--- src/rtl/ram_ctrl_pkg.sv ---
// Shared types and constants for the RAM port arbiter.
// State encoding, RAM direction codes and default geometry.
package ram_ctrl_pkg;

  typedef enum logic [1:0] {
    ST_INIT,
    ST_RUN,
    ST_DRAIN
  } state_t;

  localparam logic RW_READ  = 1'b1;
  localparam logic RW_WRITE = 1'b0;

  localparam int DEF_AW = 5;
  localparam int DEF_DW = 32;

endpackage

--- src/rtl/rr_arb2.sv ---
// Two-way round-robin arbiter.
// The pointer moves only when a grant is issued.
module rr_arb2 (
  input  logic       clk,
  input  logic       rst,
  input  logic [1:0] req,
  input  logic       en,
  output logic [1:0] gnt
);

  // ptr=1 gives requester 1 priority on a tie
  logic ptr;

  always_comb begin
    gnt    = 2'b00;
    gnt[0] = en & req[0] & (~req[1] | ~ptr);
    gnt[1] = en & req[1] & (~req[0] | ptr);
  end

  always_ff @(posedge clk) begin
    if (rst)
      ptr <= 1'b0;
    else if (|gnt)
      ptr <= gnt[0];
  end

endmodule

--- src/rtl/ram_port_arbiter.sv ---
// Two-requester single-port RAM arbiter with
// initialisation sweep and drain-before-clear.
module ram_port_arbiter
  import ram_ctrl_pkg::*;
#(
  parameter int AW = DEF_AW,
  parameter int DW = DEF_DW,
  parameter logic [DW-1:0] INIT_VAL = '0
) (
  input  logic          clk,
  input  logic          rst,
  input  logic          clr,
  output logic          init_done,
  input  logic          req0,
  input  logic          req1,
  input  logic          we0,
  input  logic          we1,
  input  logic [AW-1:0] addr0,
  input  logic [AW-1:0] addr1,
  input  logic [DW-1:0] wdata0,
  input  logic [DW-1:0] wdata1,
  output logic          gnt0,
  output logic          gnt1,
  output logic          rvalid0,
  output logic          rvalid1,
  output logic [DW-1:0] rdata0,
  output logic [DW-1:0] rdata1,
  output logic          mem_cs,
  output logic          mem_rw,
  output logic [AW-1:0] mem_addr,
  output logic [DW-1:0] mem_wdata,
  input  logic [DW-1:0] mem_rdata
);

  state_t        state, state_n;
  logic [AW-1:0] cnt;
  logic [1:0]    gnt;
  logic          arb_en;
  logic          sel_we;
  logic          cs_q, rw_q;
  logic [AW-1:0] addr_q;
  logic [DW-1:0] wdata_q;
  logic          t1v, t1id, t2v, t2id;

  assign arb_en = (state == ST_RUN) & ~clr & ~rst;

  rr_arb2 u_arb (
    .clk (clk),
    .rst (rst),
    .req ({req1, req0}),
    .en  (arb_en),
    .gnt (gnt)
  );

  assign gnt0   = gnt[0];
  assign gnt1   = gnt[1];
  assign sel_we = gnt[1] ? we1 : we0;

  always_comb begin
    state_n = state;
    unique case (state)
      ST_INIT:  if (!clr && cnt == '1) state_n = ST_RUN;
      ST_RUN:   if (clr) state_n = ST_DRAIN;
      ST_DRAIN: if (!t1v && !t2v) state_n = ST_INIT;
      default:  state_n = ST_INIT;
    endcase
  end

  always_ff @(posedge clk) begin
    if (rst) begin
      state <= ST_INIT;
      cnt   <= '0;
    end else begin
      state <= state_n;
      // counter idles at zero outside INIT so re-entry starts at 0
      if (state != ST_INIT || clr)
        cnt <= '0;
      else
        cnt <= cnt + 1'b1;
    end
  end

  always_ff @(posedge clk) begin
    if (rst) begin
      cs_q    <= 1'b0;
      rw_q    <= RW_READ;
      addr_q  <= '0;
      wdata_q <= '0;
    end else begin
      cs_q <= |gnt;
      if (|gnt) begin
        rw_q    <= sel_we ? RW_WRITE : RW_READ;
        addr_q  <= gnt[1] ? addr1 : addr0;
        wdata_q <= gnt[1] ? wdata1 : wdata0;
      end
    end
  end

  always_ff @(posedge clk) begin
    if (rst) begin
      t1v  <= 1'b0;
      t1id <= 1'b0;
      t2v  <= 1'b0;
      t2id <= 1'b0;
    end else begin
      t1v  <= (|gnt) & ~sel_we;
      t1id <= gnt[1];
      t2v  <= t1v;
      t2id <= t1id;
    end
  end

  always_comb begin
    mem_cs    = cs_q;
    mem_rw    = rw_q;
    mem_addr  = addr_q;
    mem_wdata = wdata_q;
    if (rst) begin
      mem_cs    = 1'b0;
      mem_rw    = RW_READ;
      mem_addr  = '0;
      mem_wdata = '0;
    end else if (state == ST_INIT) begin
      mem_cs    = 1'b1;
      mem_rw    = RW_WRITE;
      mem_addr  = cnt;
      mem_wdata = INIT_VAL;
    end
  end

  assign init_done = (state == ST_RUN) & ~rst;
  assign rvalid0   = t2v & ~t2id & ~rst;
  assign rvalid1   = t2v & t2id & ~rst;
  assign rdata0    = mem_rdata;
  assign rdata1    = mem_rdata;

endmodule
--- config.mk ---
export PLATFORM = ihp-sg13g2
export DESIGN_NAME = ram_port_arbiter
export DESIGN_NICKNAME = d
export VERILOG_FILES = /design/src/rtl/ram_ctrl_pkg.sv /design/src/rtl/rr_arb2.sv /design/src/rtl/ram_port_arbiter.sv
export SDC_FILE = /design/constraint.sdc
export NUM_CORES = 1
export LEC_CHECK = 0
export BUFFER_PORTS_ARGS = -buffer_cell sg13g2_buf_1
export CORE_AREA = 20 20 136 139
export CTS_CLUSTER_SIZE = 6
export DETAILED_ROUTE_END_ITERATION = 12
export DIE_AREA = 0 0 156 159
export PLACE_DENSITY = 0.86
export SYNTH_ARGS = -nofsm -noshare
export SYNTH_HDL_FRONTEND = slang
export SYNTH_SLANG_ARGS = --single-unit
export TNS_END_PERCENT = 1
--- constraint.sdc ---
create_clock -name clk -period 1.4 [get_ports clk]
set_input_delay 0.35 -clock clk [delete_from_list [all_inputs] [get_ports clk]]
set_output_delay 0.35 -clock clk [all_outputs]
set_load 0.02 [all_outputs]
==> impl_metrics.py, run 1 <==
metrics = {
    "outcome": {
        "outcome": "complete, no violations",
    },
    "flow_run": {
        "drv_cap": 0,
    },
    "synth": {
        "yosysTopAreaCell": "dfrbpq_1",
        "synthesis.area_um2": 5861,
        "ys_seq_elements": 51,
        "yosysTopAreaCellShare": 0.4263,
        "yosys-top-cells-count": "79 x buf_1, 51 x dfrbpq_1, 45 x nor2_1",
        "syn_inst": 400,
        "ys_top_cells_by_area": "dfrbpq_1 43%, buf_1 9.8%, a221oi_1 9.4%, and3_1 8.5%, nor3_1 6.2%",
        "synth_flop_cell": "dfrbpq_1",
        "yosys_warnings": 1,
        "yosysMostFrequentCell": "buf_1",
        "yosysSeqAreaShare": 0.4263,
        "synth_cell_types": 27,
        "syn_avg_cell_area_um2": 14.65,
    },
    "route": {
        "routed_via_density": 5.702,
        "ant_nets": 0,
        "wire_per_inst_um": 26.80,
        "vias": 3136,
        "drt-initial-drc-count": 193,
        "drc": 0,
        "routed_wl_mm": 14.74,
        "first_pass_iters": 4,
    },
    "global_route": {
        "overflow": 0,
        "grtUsagemetal3": 0.1193,
        "grtUsagemetal2": 0.2019,
        "grt_use_total": 0.07878,
        "grt_pass1_vias": 3196,
        "top_usage_layer": "Metal2",
        "grt.metal4_usage": 0.002892,
        "antenna_found_initial": 0,
        "grt_max_degree": 9,
        "grt_pass1_wl_mm": 21.97,
    },
    "timing": {
        "post-route-min-period_ns": 1.355,
        "fin_skew_ns": 0.006774,
        "worst_pin_slew_ns": 0.1768,
        "drv_fanout": 0,
        "fmax_mhz": 738.0,
        "slew_headroom": 0.9295,
        "tns_ns": 0,
        "setup_viol": 0,
        "slew_violations": 0,
        "finalCritPeriodShare": 0.9679,
        "finalHoldViolations": 0,
        "rsz0062_at_grt": "true",
    },
    "critical_path": {
        "regToRegEndpoint": "wdata_q[29]",
        "r2r_start": "state[1]",
        "cp_max_fo": 8,
        "start_kind": "flop",
        "criticalPathCategory": "reg -> out",
        "reg2reg_depth": 9,
        "critical_path_required_ns": 1.05,
        "cp-end-kind": "output pin",
        "critical_path_arrival_ns": 1.01,
        "ff2ff_setup_slack_ns": 0.07,
    },
    "clock_tree": {
        "cts-root-buf": "buf_4",
        "cts_hold_buf": 0,
        "clk_pin_slew_ns": 0.05,
        "cts_tree": "built",
        "cts_inserted_buffers": 9,
        "clock-sinks": 51,
        "cts_max_path_buffers": 2,
        "htree_levels": 3,
        "insertion_delay_ns": 0.24,
    },
    "placement": {
        "portBuffers": 124,
        "placed_area_um2": 6724,
        "gp_congestion": 0.5303,
        "hpwl_mm": 11.85,
    },
    "floorplanning": {
        "dieArea_um2": 24800,
        "rows": 30,
        "die-height_um": 159,
        "start_util": 0.4467,
        "n_tap_cell": 0,
        "ios": 221,
        "fp.dieW_um": 156,
        "core-area_um2": 13120,
    },
    "finish": {
        "syn_to_final_growth_pct": 21.52,
        "finalInstanceArea_um2": 7122,
        "diodes": 0,
        "fin_nets": 660,
        "drive_gt1_frac": 0.1255,
    },
    "hold_path": {
        "whs_path_depth": 1,
        "hp-class": "reg -> reg",
        "hold_start": "t1id",
        "hold_end": "t2id",
    },
    "power": {
        "power.leakage_uw": 0.4011,
        "p_per_area_nw_per_um2": 377.1,
        "p_total_uw": 2685,
        "peakVddDrop_mv": 6.130,
    },
}
cell usage in the layout (no fill, tap or decap):
master	synthesis	layout
buf_1	79	138
tiehi	1	51
dfrbpq_1	51	49
nor2_1	45	44
nor3_1	40	40
buf_2	13	40
and3_1	39	39
a221oi_1	38	38
and2_1	33	32
nand2_1	13	13
inv_1	6	10
buf_4	7	10
buf_8	3	9
a21oi_1	8	8
nor2_2	2	3
nand2b_1	3	3
nor2b_1	3	3
nand4_1	2	2
inv_2	1	2
or2_1	3	2
nand3_1	2	2
xnor2_1	2	2
xor2_1	2	2
dfrbpq_2	0	2
nor2b_2	1	1
and2_2	0	1
or2_2	0	1
a21o_1	1	1
nand3b_1	1	1
o21ai_1	1	1
worst max path at each step:
stage                     cells past startpoint             to  slack, ns      from
after floorplan                               6           gnt0       0.09       rst
after global placement                        6   mem_wdata[9]       0.02       rst
after detailed placement                      9    wdata_q[15]      -0.01       rst
after CTS                                     6  mem_wdata[11]       0.02  state[1]
after global routing                          6           gnt1      -0.04  state[1]
final                                         6  mem_wdata[13]       0.04  state[0]
metrics by stage:
| stage | setup WS, ns | utilization | hold WS (ns) | instances |
|---|---|---|---|---|
| floorplan | 0.09316 | - | 0.2464 | 450 |
| global placement | 0.02185 | 0.5126 | 0.2508 | 528 |
| detailed placement | -0.01072 | 0.5126 | 0.2527 | 528 |
| CTS | 0.02123 | 0.5293 | 0.2660 | 546 |
| global route | -0.04006 | 0.5429 | 0.2717 | 550 |
| finish | 0.04492 | 0.5429 | 0.2652 | 550 |
per-layer routing:
layer | routed length [um] | up-vias
Metal2 | 7999 | 1425
Metal5 | 0 | -
Metal4 | 491 | 0
Metal1 | - | 1600
Metal3 | 6248 | 111
final cells by class:
cell class                 instances  area, um^2
multi-input combinational        239        2459
tie                               51       370.1
inverter                           7       41.73
timing repair buffer             188        1591
clock inverter                     5       27.22
clock buffer                       9       130.6
fill                             787        5997
sequential                        51        2502
what timing repair did:
item	CTS	global route
gates resized for setup	10	41
endpoints found under the setup margin	28	36
setup buffers	4	4
pin swaps	2	2
critical path: stages (launching register included):
cell and delay [ns]:
dfrbpq_2 0.21, nor2_2 0.05, nor2_2 0.09, buf_2 0.12, buf_8 0.09, and2_1 0.11
buf_8 0.09
kinds of logic (layout without fill, tap and decap cells):
kind of cell / Yosys count / in the layout / share of synthesized area
other: 1 / 51 / 0.001238
AO/OA/AOI/OAI: 48 / 48 / 0.1102
XOR/XNOR: 4 / 4 / 0.009907
buffers and inverters: 109 / 209 / 0.1542
AND/OR/NAND/NOR: 187 / 187 / 0.2981
flip-flops: 51 / 51 / 0.4263
where the power goes:
group | internal, uW | switching (uW)
Clock | 248 | 322
Sequential | 1960 | 2.29
Combinational | 64.1 | 88.3
sequential cells by signal, summed over array words and instances, names as in the netlist:
| register | cells |
|---|---|
| t1id | 1 |
| t2id | 1 |
| t2v | 1 |
| cnt | 5 |
| u_arb.ptr | 1 |
| cs_q | 1 |
| wdata_q | 32 |
| addr_q | 5 |
| rw_q | 1 |
| t1v | 1 |
| state | 2 |
Note: power is estimated with default switching activity, not from simulation.
==> run 2, diff against run 1 <==
SYNTH_HIERARCHICAL = 1   (was not set)
==> run 2 against run 1 <==
Clock skew fell by 0.0042 ns; via count fell by 14%; worst hold slack got worse by 0.0017 ns; die area did not move; maximum frequency rose by 1.6%; worst setup slack improved by 0.021 ns; routed wire length fell by 14%; sequential power barely moved; power fell by 1.8%; critical path depth rose by 1; first-iteration DRC count fell by 58%; non-clock buffer count fell by 18; largest power group unchanged; highest routed layer unchanged.
==> impl_metrics.py, run 2 <==
metrics = {
    "hold_path": {
        "hold_end": "t2id",
        "whs_path_depth": 1,
        "hold_start": "t1id",
        "hp-class": "reg -> reg",
    },
    "route": {
        "ant_nets": 0,
        "routed_wl_mm": 12.66,
        "routed_via_density": 5.037,
        "drc": 0,
        "wire_per_inst_um": 23.70,
        "drt-initial-drc-count": 81,
        "first_pass_iters": 6,
        "vias": 2690,
    },
    "floorplanning": {
        "start_util": 0.4462,
        "core-area_um2": 13120,
        "fp.dieW_um": 156,
        "ios": 221,
        "dieArea_um2": 24800,
        "n_tap_cell": 0,
        "die-height_um": 159,
        "rows": 30,
    },
    "power": {
        "swShare": 0.1454,
        "p_int_uw": 2253,
        "comb_power_share": 0.040,
        "p_per_area_nw_per_um2": 373.1,
        "p_sw_uw": 383.4,
        "pwr-share-seq": 0.745,
        "clkPwrFrac": 0.216,
        "power.leakage_uw": 0.4126,
        "peakVddDrop_mv": 10.85,
    },
    "critical_path": {
        "critical_path_required_ns": 1.05,
        "cp-end-kind": "output pin",
        "cp_max_fo": 7,
        "critical_path_arrival_ns": 0.98,
        "reg2reg_depth": 9,
        "ff2ff_setup_slack_ns": 0.09,
        "r2r_start": "state[1]",
        "criticalPathCategory": "in -> out",
        "start_kind": "input pin",
        "regToRegEndpoint": "wdata_q[15]",
    },
    "flow_run": {
        "drv_cap": 0,
    },
    "synth": {
        "synthesis.area_um2": 5853,
        "yosys_warnings": 4,
        "syn_inst": 390,
        "yosysTopAreaCell": "dfrbpq_1",
        "yosysSeqAreaShare": 0.4268,
        "ys_seq_elements": 51,
        "ys_top_cells_by_area": "dfrbpq_1 43%, mux2_1 11%, buf_1 9.3%, nor2b_1 6.5%, nor3_1 6.2%",
        "synth_cell_types": 28,
        "synth_flop_cell": "dfrbpq_1",
        "syn_avg_cell_area_um2": 15.01,
        "yosysTopAreaCellShare": 0.4268,
        "yosys-top-cells-count": "75 x buf_1, 51 x dfrbpq_1, 48 x nor2_1",
        "yosysMostFrequentCell": "buf_1",
    },
    "timing": {
        "setup_viol": 0,
        "worst_pin_slew_ns": 0.1724,
        "drv_fanout": 0,
        "finalHoldViolations": 0,
        "finalCritPeriodShare": 0.9526,
        "slew_headroom": 0.9312,
        "slew_violations": 0,
        "post-route-min-period_ns": 1.334,
        "hold_ws_ns": 0.2635,
        "fmax_mhz": 749.8,
        "rsz0062_at_grt": "true",
        "fin_skew_ns": 0.002612,
    },
    "finish": {
        "drive_gt1_frac": 0.1105,
        "top_regs": "wdata_q (32), addr_q (5), cnt (5)",
        "layout_commonest_cell": "buf_1",
        "diodes": 0,
        "final_cell_mix": "133 x buf_1, 51 x tiehi, 49 x dfrbpq_1, 48 x nor2_1, 42 x nor2b_1",
        "top_register": "wdata_q",
        "largest_reg_flops": 32,
        "finish.utilization": 0.5387,
        "fin_nets": 644,
        "syn_to_final_growth_pct": 20.74,
    },
    "global_route": {
        "antenna_found_initial": 0,
        "grt_max_degree": 9,
        "grt_pass1_vias": 2819,
        "grt_use_total": 0.06839,
        "overflow": 0,
        "grt_pass1_wl_mm": 19.07,
    },
    "clock_tree": {
        "cts_tree": "built",
        "clk_pin_slew_ns": 0.05,
        "insertion_delay_ns": 0.23,
        "cts_inserted_buffers": 9,
        "cts-root-buf": "buf_4",
        "cts_max_path_buffers": 2,
        "htree_levels": 3,
        "clock-sinks": 51,
        "cts_hold_buf": 0,
    },
    "placement": {
        "gp_congestion": 0.5198,
        "portBuffers": 124,
        "hpwl_mm": 10.60,
    },
    "outcome": {
        "outcome": "complete, no violations",
    },
}
run 2: layer usage:
metal,up-vias,wire [um],track usage
Metal5,-,0,0
Metal4,0,170,0.001446
Metal3,39,5486,0.1060
Metal2,1185,7000,0.1732
Metal1,1466,-,-
run 2: timing repair:
item                       4_1_cts  5_1_grt
setup buffers                    2        1
resized for setup               11       18
setup endpoints to repair       11       69
pin swaps                        1        3
run 2: cell type report:
class | instances | area (um^2)
Timing Repair Buffer | 170 | 1486
Multi-Input combinational cell | 244 | 2529
Clock inverter | 5 | 27.22
Inverter | 4 | 21.77
Clock buffer | 9 | 130.6
Fill cell | 760 | 6051
Sequential cell | 51 | 2502
Tie cell | 51 | 370.1
run 2: kinds of logic (layout without fill, tap and decap cells):
| group | after synthesis | in the layout | share of synthesized area |
|---|---|---|---|
| flops | 51 | 51 | 0.4268 |
| mux | 37 | 37 | 0.1147 |
| buf+inv | 93 | 188 | 0.1435 |
| simple gates | 187 | 187 | 0.2756 |
| xor+xnor | 4 | 4 | 0.009919 |
| compound gates | 16 | 16 | 0.02697 |
| other cells | 2 | 51 | 0.002480 |
run 2: worst max path at each step:
stage               endpoint  slack (ns)     start  depth (start not counted)
6_report        mem_wdata[1]        0.07       rst                          7
5_1_grt                 gnt0       -0.02  state[1]                          5
4_1_cts        mem_wdata[13]       0.001  state[0]                          6
3_5_place_dp     wdata_q[15]       -0.06       rst                          8
3_3_place_gp     wdata_q[20]       -0.02       rst                          8
2_1_floorplan      addr_q[4]      0.0009       rst                          9
run 2: metrics by stage:
step	TNS [ns]	total power, uW	setup WS (ns)	cell area [um^2]	cells
final	0	2636	0.06630	7067	534
after global routing	-0.04055	2728	-0.02352	7067	534
after CTS	0	2660	0.001473	6993	533
after detailed placement	-1.188	2092	-0.05769	6800	517
after global placement	-0.1225	2091	-0.02170	6800	517
after floorplan	0	2121	0.0008786	6227	439
run 2: power groups by stage:
stage / Sequential [uW] / Clock, uW / Combinational (uW)
floorplan: 1990 / 0 / 130
global placement: 1990 / 0 / 99.3
detailed placement: 1990 / 0 / 101
CTS: 1960 / 597 / 102
global route: 1960 / 652 / 118
finish: 1960 / 569 / 105
run 2: critical path: stages:
cell    delay (ns)
buf_1         0.08
buf_1         0.09
nor2_2        0.07
buf_8         0.09
buf_8         0.08
and2_1        0.09
buf_1         0.13
==> run 3, diff against run 2 <==
REMOVE_ABC_BUFFERS = 1   (was not set)
==> run 3 against run 2 <==
First-iteration DRC count rose by 120%; critical endpoint is now gnt1; highest routed layer is now Metal5; utilization rose by 2.6 points; clock skew rose by 0.0020 ns; largest power group unchanged; critical path type is now reg -> out; power fell by 0.18%; die area did not move; final area rose by 4.9%; largest cell class unchanged; flip-flop and latch count did not move; critical path depth did not move; via count rose by 9.4%.
==> impl_metrics.py, run 3 (synthesis results as in run 2) <==
metrics = {
    "global_route": {
        "grt_pass1_vias": 3080,
        "grt_use_total": 0.08082,
        "grt_max_degree": 9,
        "antenna_found_initial": 0,
        "overflow": 0,
        "grt_pass1_wl_mm": 21.92,
    },
    "power": {
        "comb_power_share": 0.041,
        "p_total_uw": 2632,
        "clkPwrFrac": 0.212,
        "swShare": 0.1434,
        "power.leakage_uw": 0.3971,
        "peakVddDrop_mv": 3.809,
        "p_int_uw": 2254,
        "p_sw_uw": 377.4,
        "p_per_area_nw_per_um2": 355.1,
        "pwr-share-seq": 0.746,
    },
    "route": {
        "wl_metal2_mm": 7.841,
        "routed_via_density": 5.378,
        "first_pass_iters": 4,
        "vias": 2942,
        "drc": 0,
        "dr_wl_metal3_mm": 6.435,
        "wl_metal4_um": 297,
        "wire_per_inst_um": 28.45,
        "ant_nets": 0,
        "routed_wl_mm": 15.56,
        "drt-initial-drc-count": 177,
    },
    "hold_path": {
        "whs_path_depth": 1,
        "hp-class": "reg -> reg",
        "hold_end": "t2id",
        "hold_start": "t1id",
    },
    "critical_path": {
        "regToRegEndpoint": "wdata_q[9]",
        "critical_path_arrival_ns": 1.04,
        "path_buf_inv": 3,
        "criticalPathCategory": "reg -> out",
        "critical_path_required_ns": 1.05,
        "cpMostUsedCell": "buf_8",
        "ff2ff_setup_slack_ns": 0.06,
        "r2r_start": "state[0]",
        "cp_max_fo": 2,
        "max_stage_delay_ns": 0.21,
        "start_kind": "flop",
        "worstSetupStartpoint": "state[0]",
        "worstPathCellList": "nand2b_1 -> nor3_2 -> buf_2 -> nand2_2 -> a21oi_2 -> buf_8 -> buf_8",
        "cp-end-kind": "output pin",
        "crit_family": "buffers and inverters",
        "reg2reg_depth": 11,
        "cpMaxStageDelayCell": "dfrbpq_2",
    },
    "timing": {
        "fin_skew_ns": 0.004585,
        "slew_headroom": 0.9298,
        "finalCritPeriodShare": 0.9928,
        "setup_viol": 0,
        "rsz0062_at_grt": "true",
        "drv_fanout": 0,
        "post-route-min-period_ns": 1.390,
        "worst_pin_slew_ns": 0.1761,
        "slew_violations": 0,
        "fmax_mhz": 719.5,
        "finalHoldViolations": 0,
        "hold_ws_ns": 0.2681,
        "tns_ns": 0,
    },
    "floorplanning": {
        "start_util": 0.4462,
        "core-area_um2": 13120,
        "ios": 221,
        "fp.dieW_um": 156,
        "die-height_um": 159,
        "n_tap_cell": 0,
        "dieArea_um2": 24800,
        "rows": 30,
    },
    "finish": {
        "finish.utilization": 0.5650,
        "fillCellCount": 754,
        "final_cell_mix": "107 x buf_1, 55 x buf_2, 51 x tiehi, 50 x dfrbpq_1, 48 x nor2_1",
        "layout_commonest_cell": "buf_1",
        "multi_input_area_um2": 2535,
        "largest_reg_flops": 32,
        "drive_gt1_frac": 0.1810,
        "top_regs": "wdata_q (32), addr_q (5), cnt (5)",
        "seqCellArea_um2": 2500,
        "fin_nets": 657,
        "top_register": "wdata_q",
        "syn_to_final_growth_pct": 26.63,
        "diodes": 0,
    },
    "placement": {
        "hpwl_mm": 12.86,
        "portBuffers": 124,
        "gp_congestion": 0.5562,
    },
    "clock_tree": {
        "cts_inserted_buffers": 9,
        "cts_max_path_buffers": 2,
        "insertion_delay_ns": 0.23,
        "clk_pin_slew_ns": 0.05,
        "htree_levels": 3,
        "clock-sinks": 51,
        "cts_tree": "built",
        "cts-root-buf": "buf_4",
    },
    "outcome": {
        "outcome": "complete, no violations",
    },
    "flow_run": {
        "drv_cap": 0,
    },
}
## run 3: metal layers
metal | GRT usage | vias up | share of wire
Metal1 | - | 1496 | -
Metal5 | 0.01991 | - | 0.063
Metal4 | 0 | 59 | 0.019
Metal2 | 0.1856 | 1318 | 0.50
Metal3 | 0.1220 | 69 | 0.41
## run 3: final cells by class
| cell class | count | share of cell area |
|---|---|---|
| clock buffer | 9 | 0.01763 |
| clock inverter | 5 | 0.003672 |
| inverter | 4 | 0.002938 |
| multi-input combinational | 244 | 0.3420 |
| sequential | 51 | 0.3373 |
| tie | 51 | 0.04994 |
| timing repair buffer | 183 | 0.2465 |
## run 3: stage by stage
step	setup slack [ns]	area, um^2	std cells
3_5_place_dp	-0.07191	6886	529
5_1_grt	-0.07659	7412	547
4_1_cts	-0.01440	7265	546
3_3_place_gp	-0.04798	6886	529
6_report	0.01012	7412	547
2_1_floorplan	-1.244	5391	350
## run 3: how the worst max path moves through the flow
stage	depth (start not counted)	slack, ns	endpoint
after floorplan	6	-1.24	t1v
after global placement	7	-0.05	gnt1
after detailed placement	10	-0.07	t1v
after CTS	7	-0.01	mem_wdata[23]
after global routing	7	-0.08	gnt1
final	7	0.01	gnt1
## run 3: worst register-to-register path: cells and delay by family (launching register included)
family          cells  stage delay (ns)
flops               1             0.21
buf+inv             5             0.50
simple gates        5             0.39
compound gates      1             0.10
## run 3: power by group through the flow
stage,registers [uW],clock network (uW),logic [uW]
6_report,1960,559,109
5_1_grt,1960,633,121
4_1_cts,1960,588,104
3_5_place_dp,1990,0,102
3_3_place_gp,1990,0,99.9
2_1_floorplan,1990,0,22.2
## run 3: what timing repair did
item                                    CTS  global route
endpoints found under the setup margin   36            70
setup buffers                             3             1
gates resized for setup                  45            30
hold buffers                              0             0
pin swaps                                 2             1
endpoints found under the hold margin     0             0
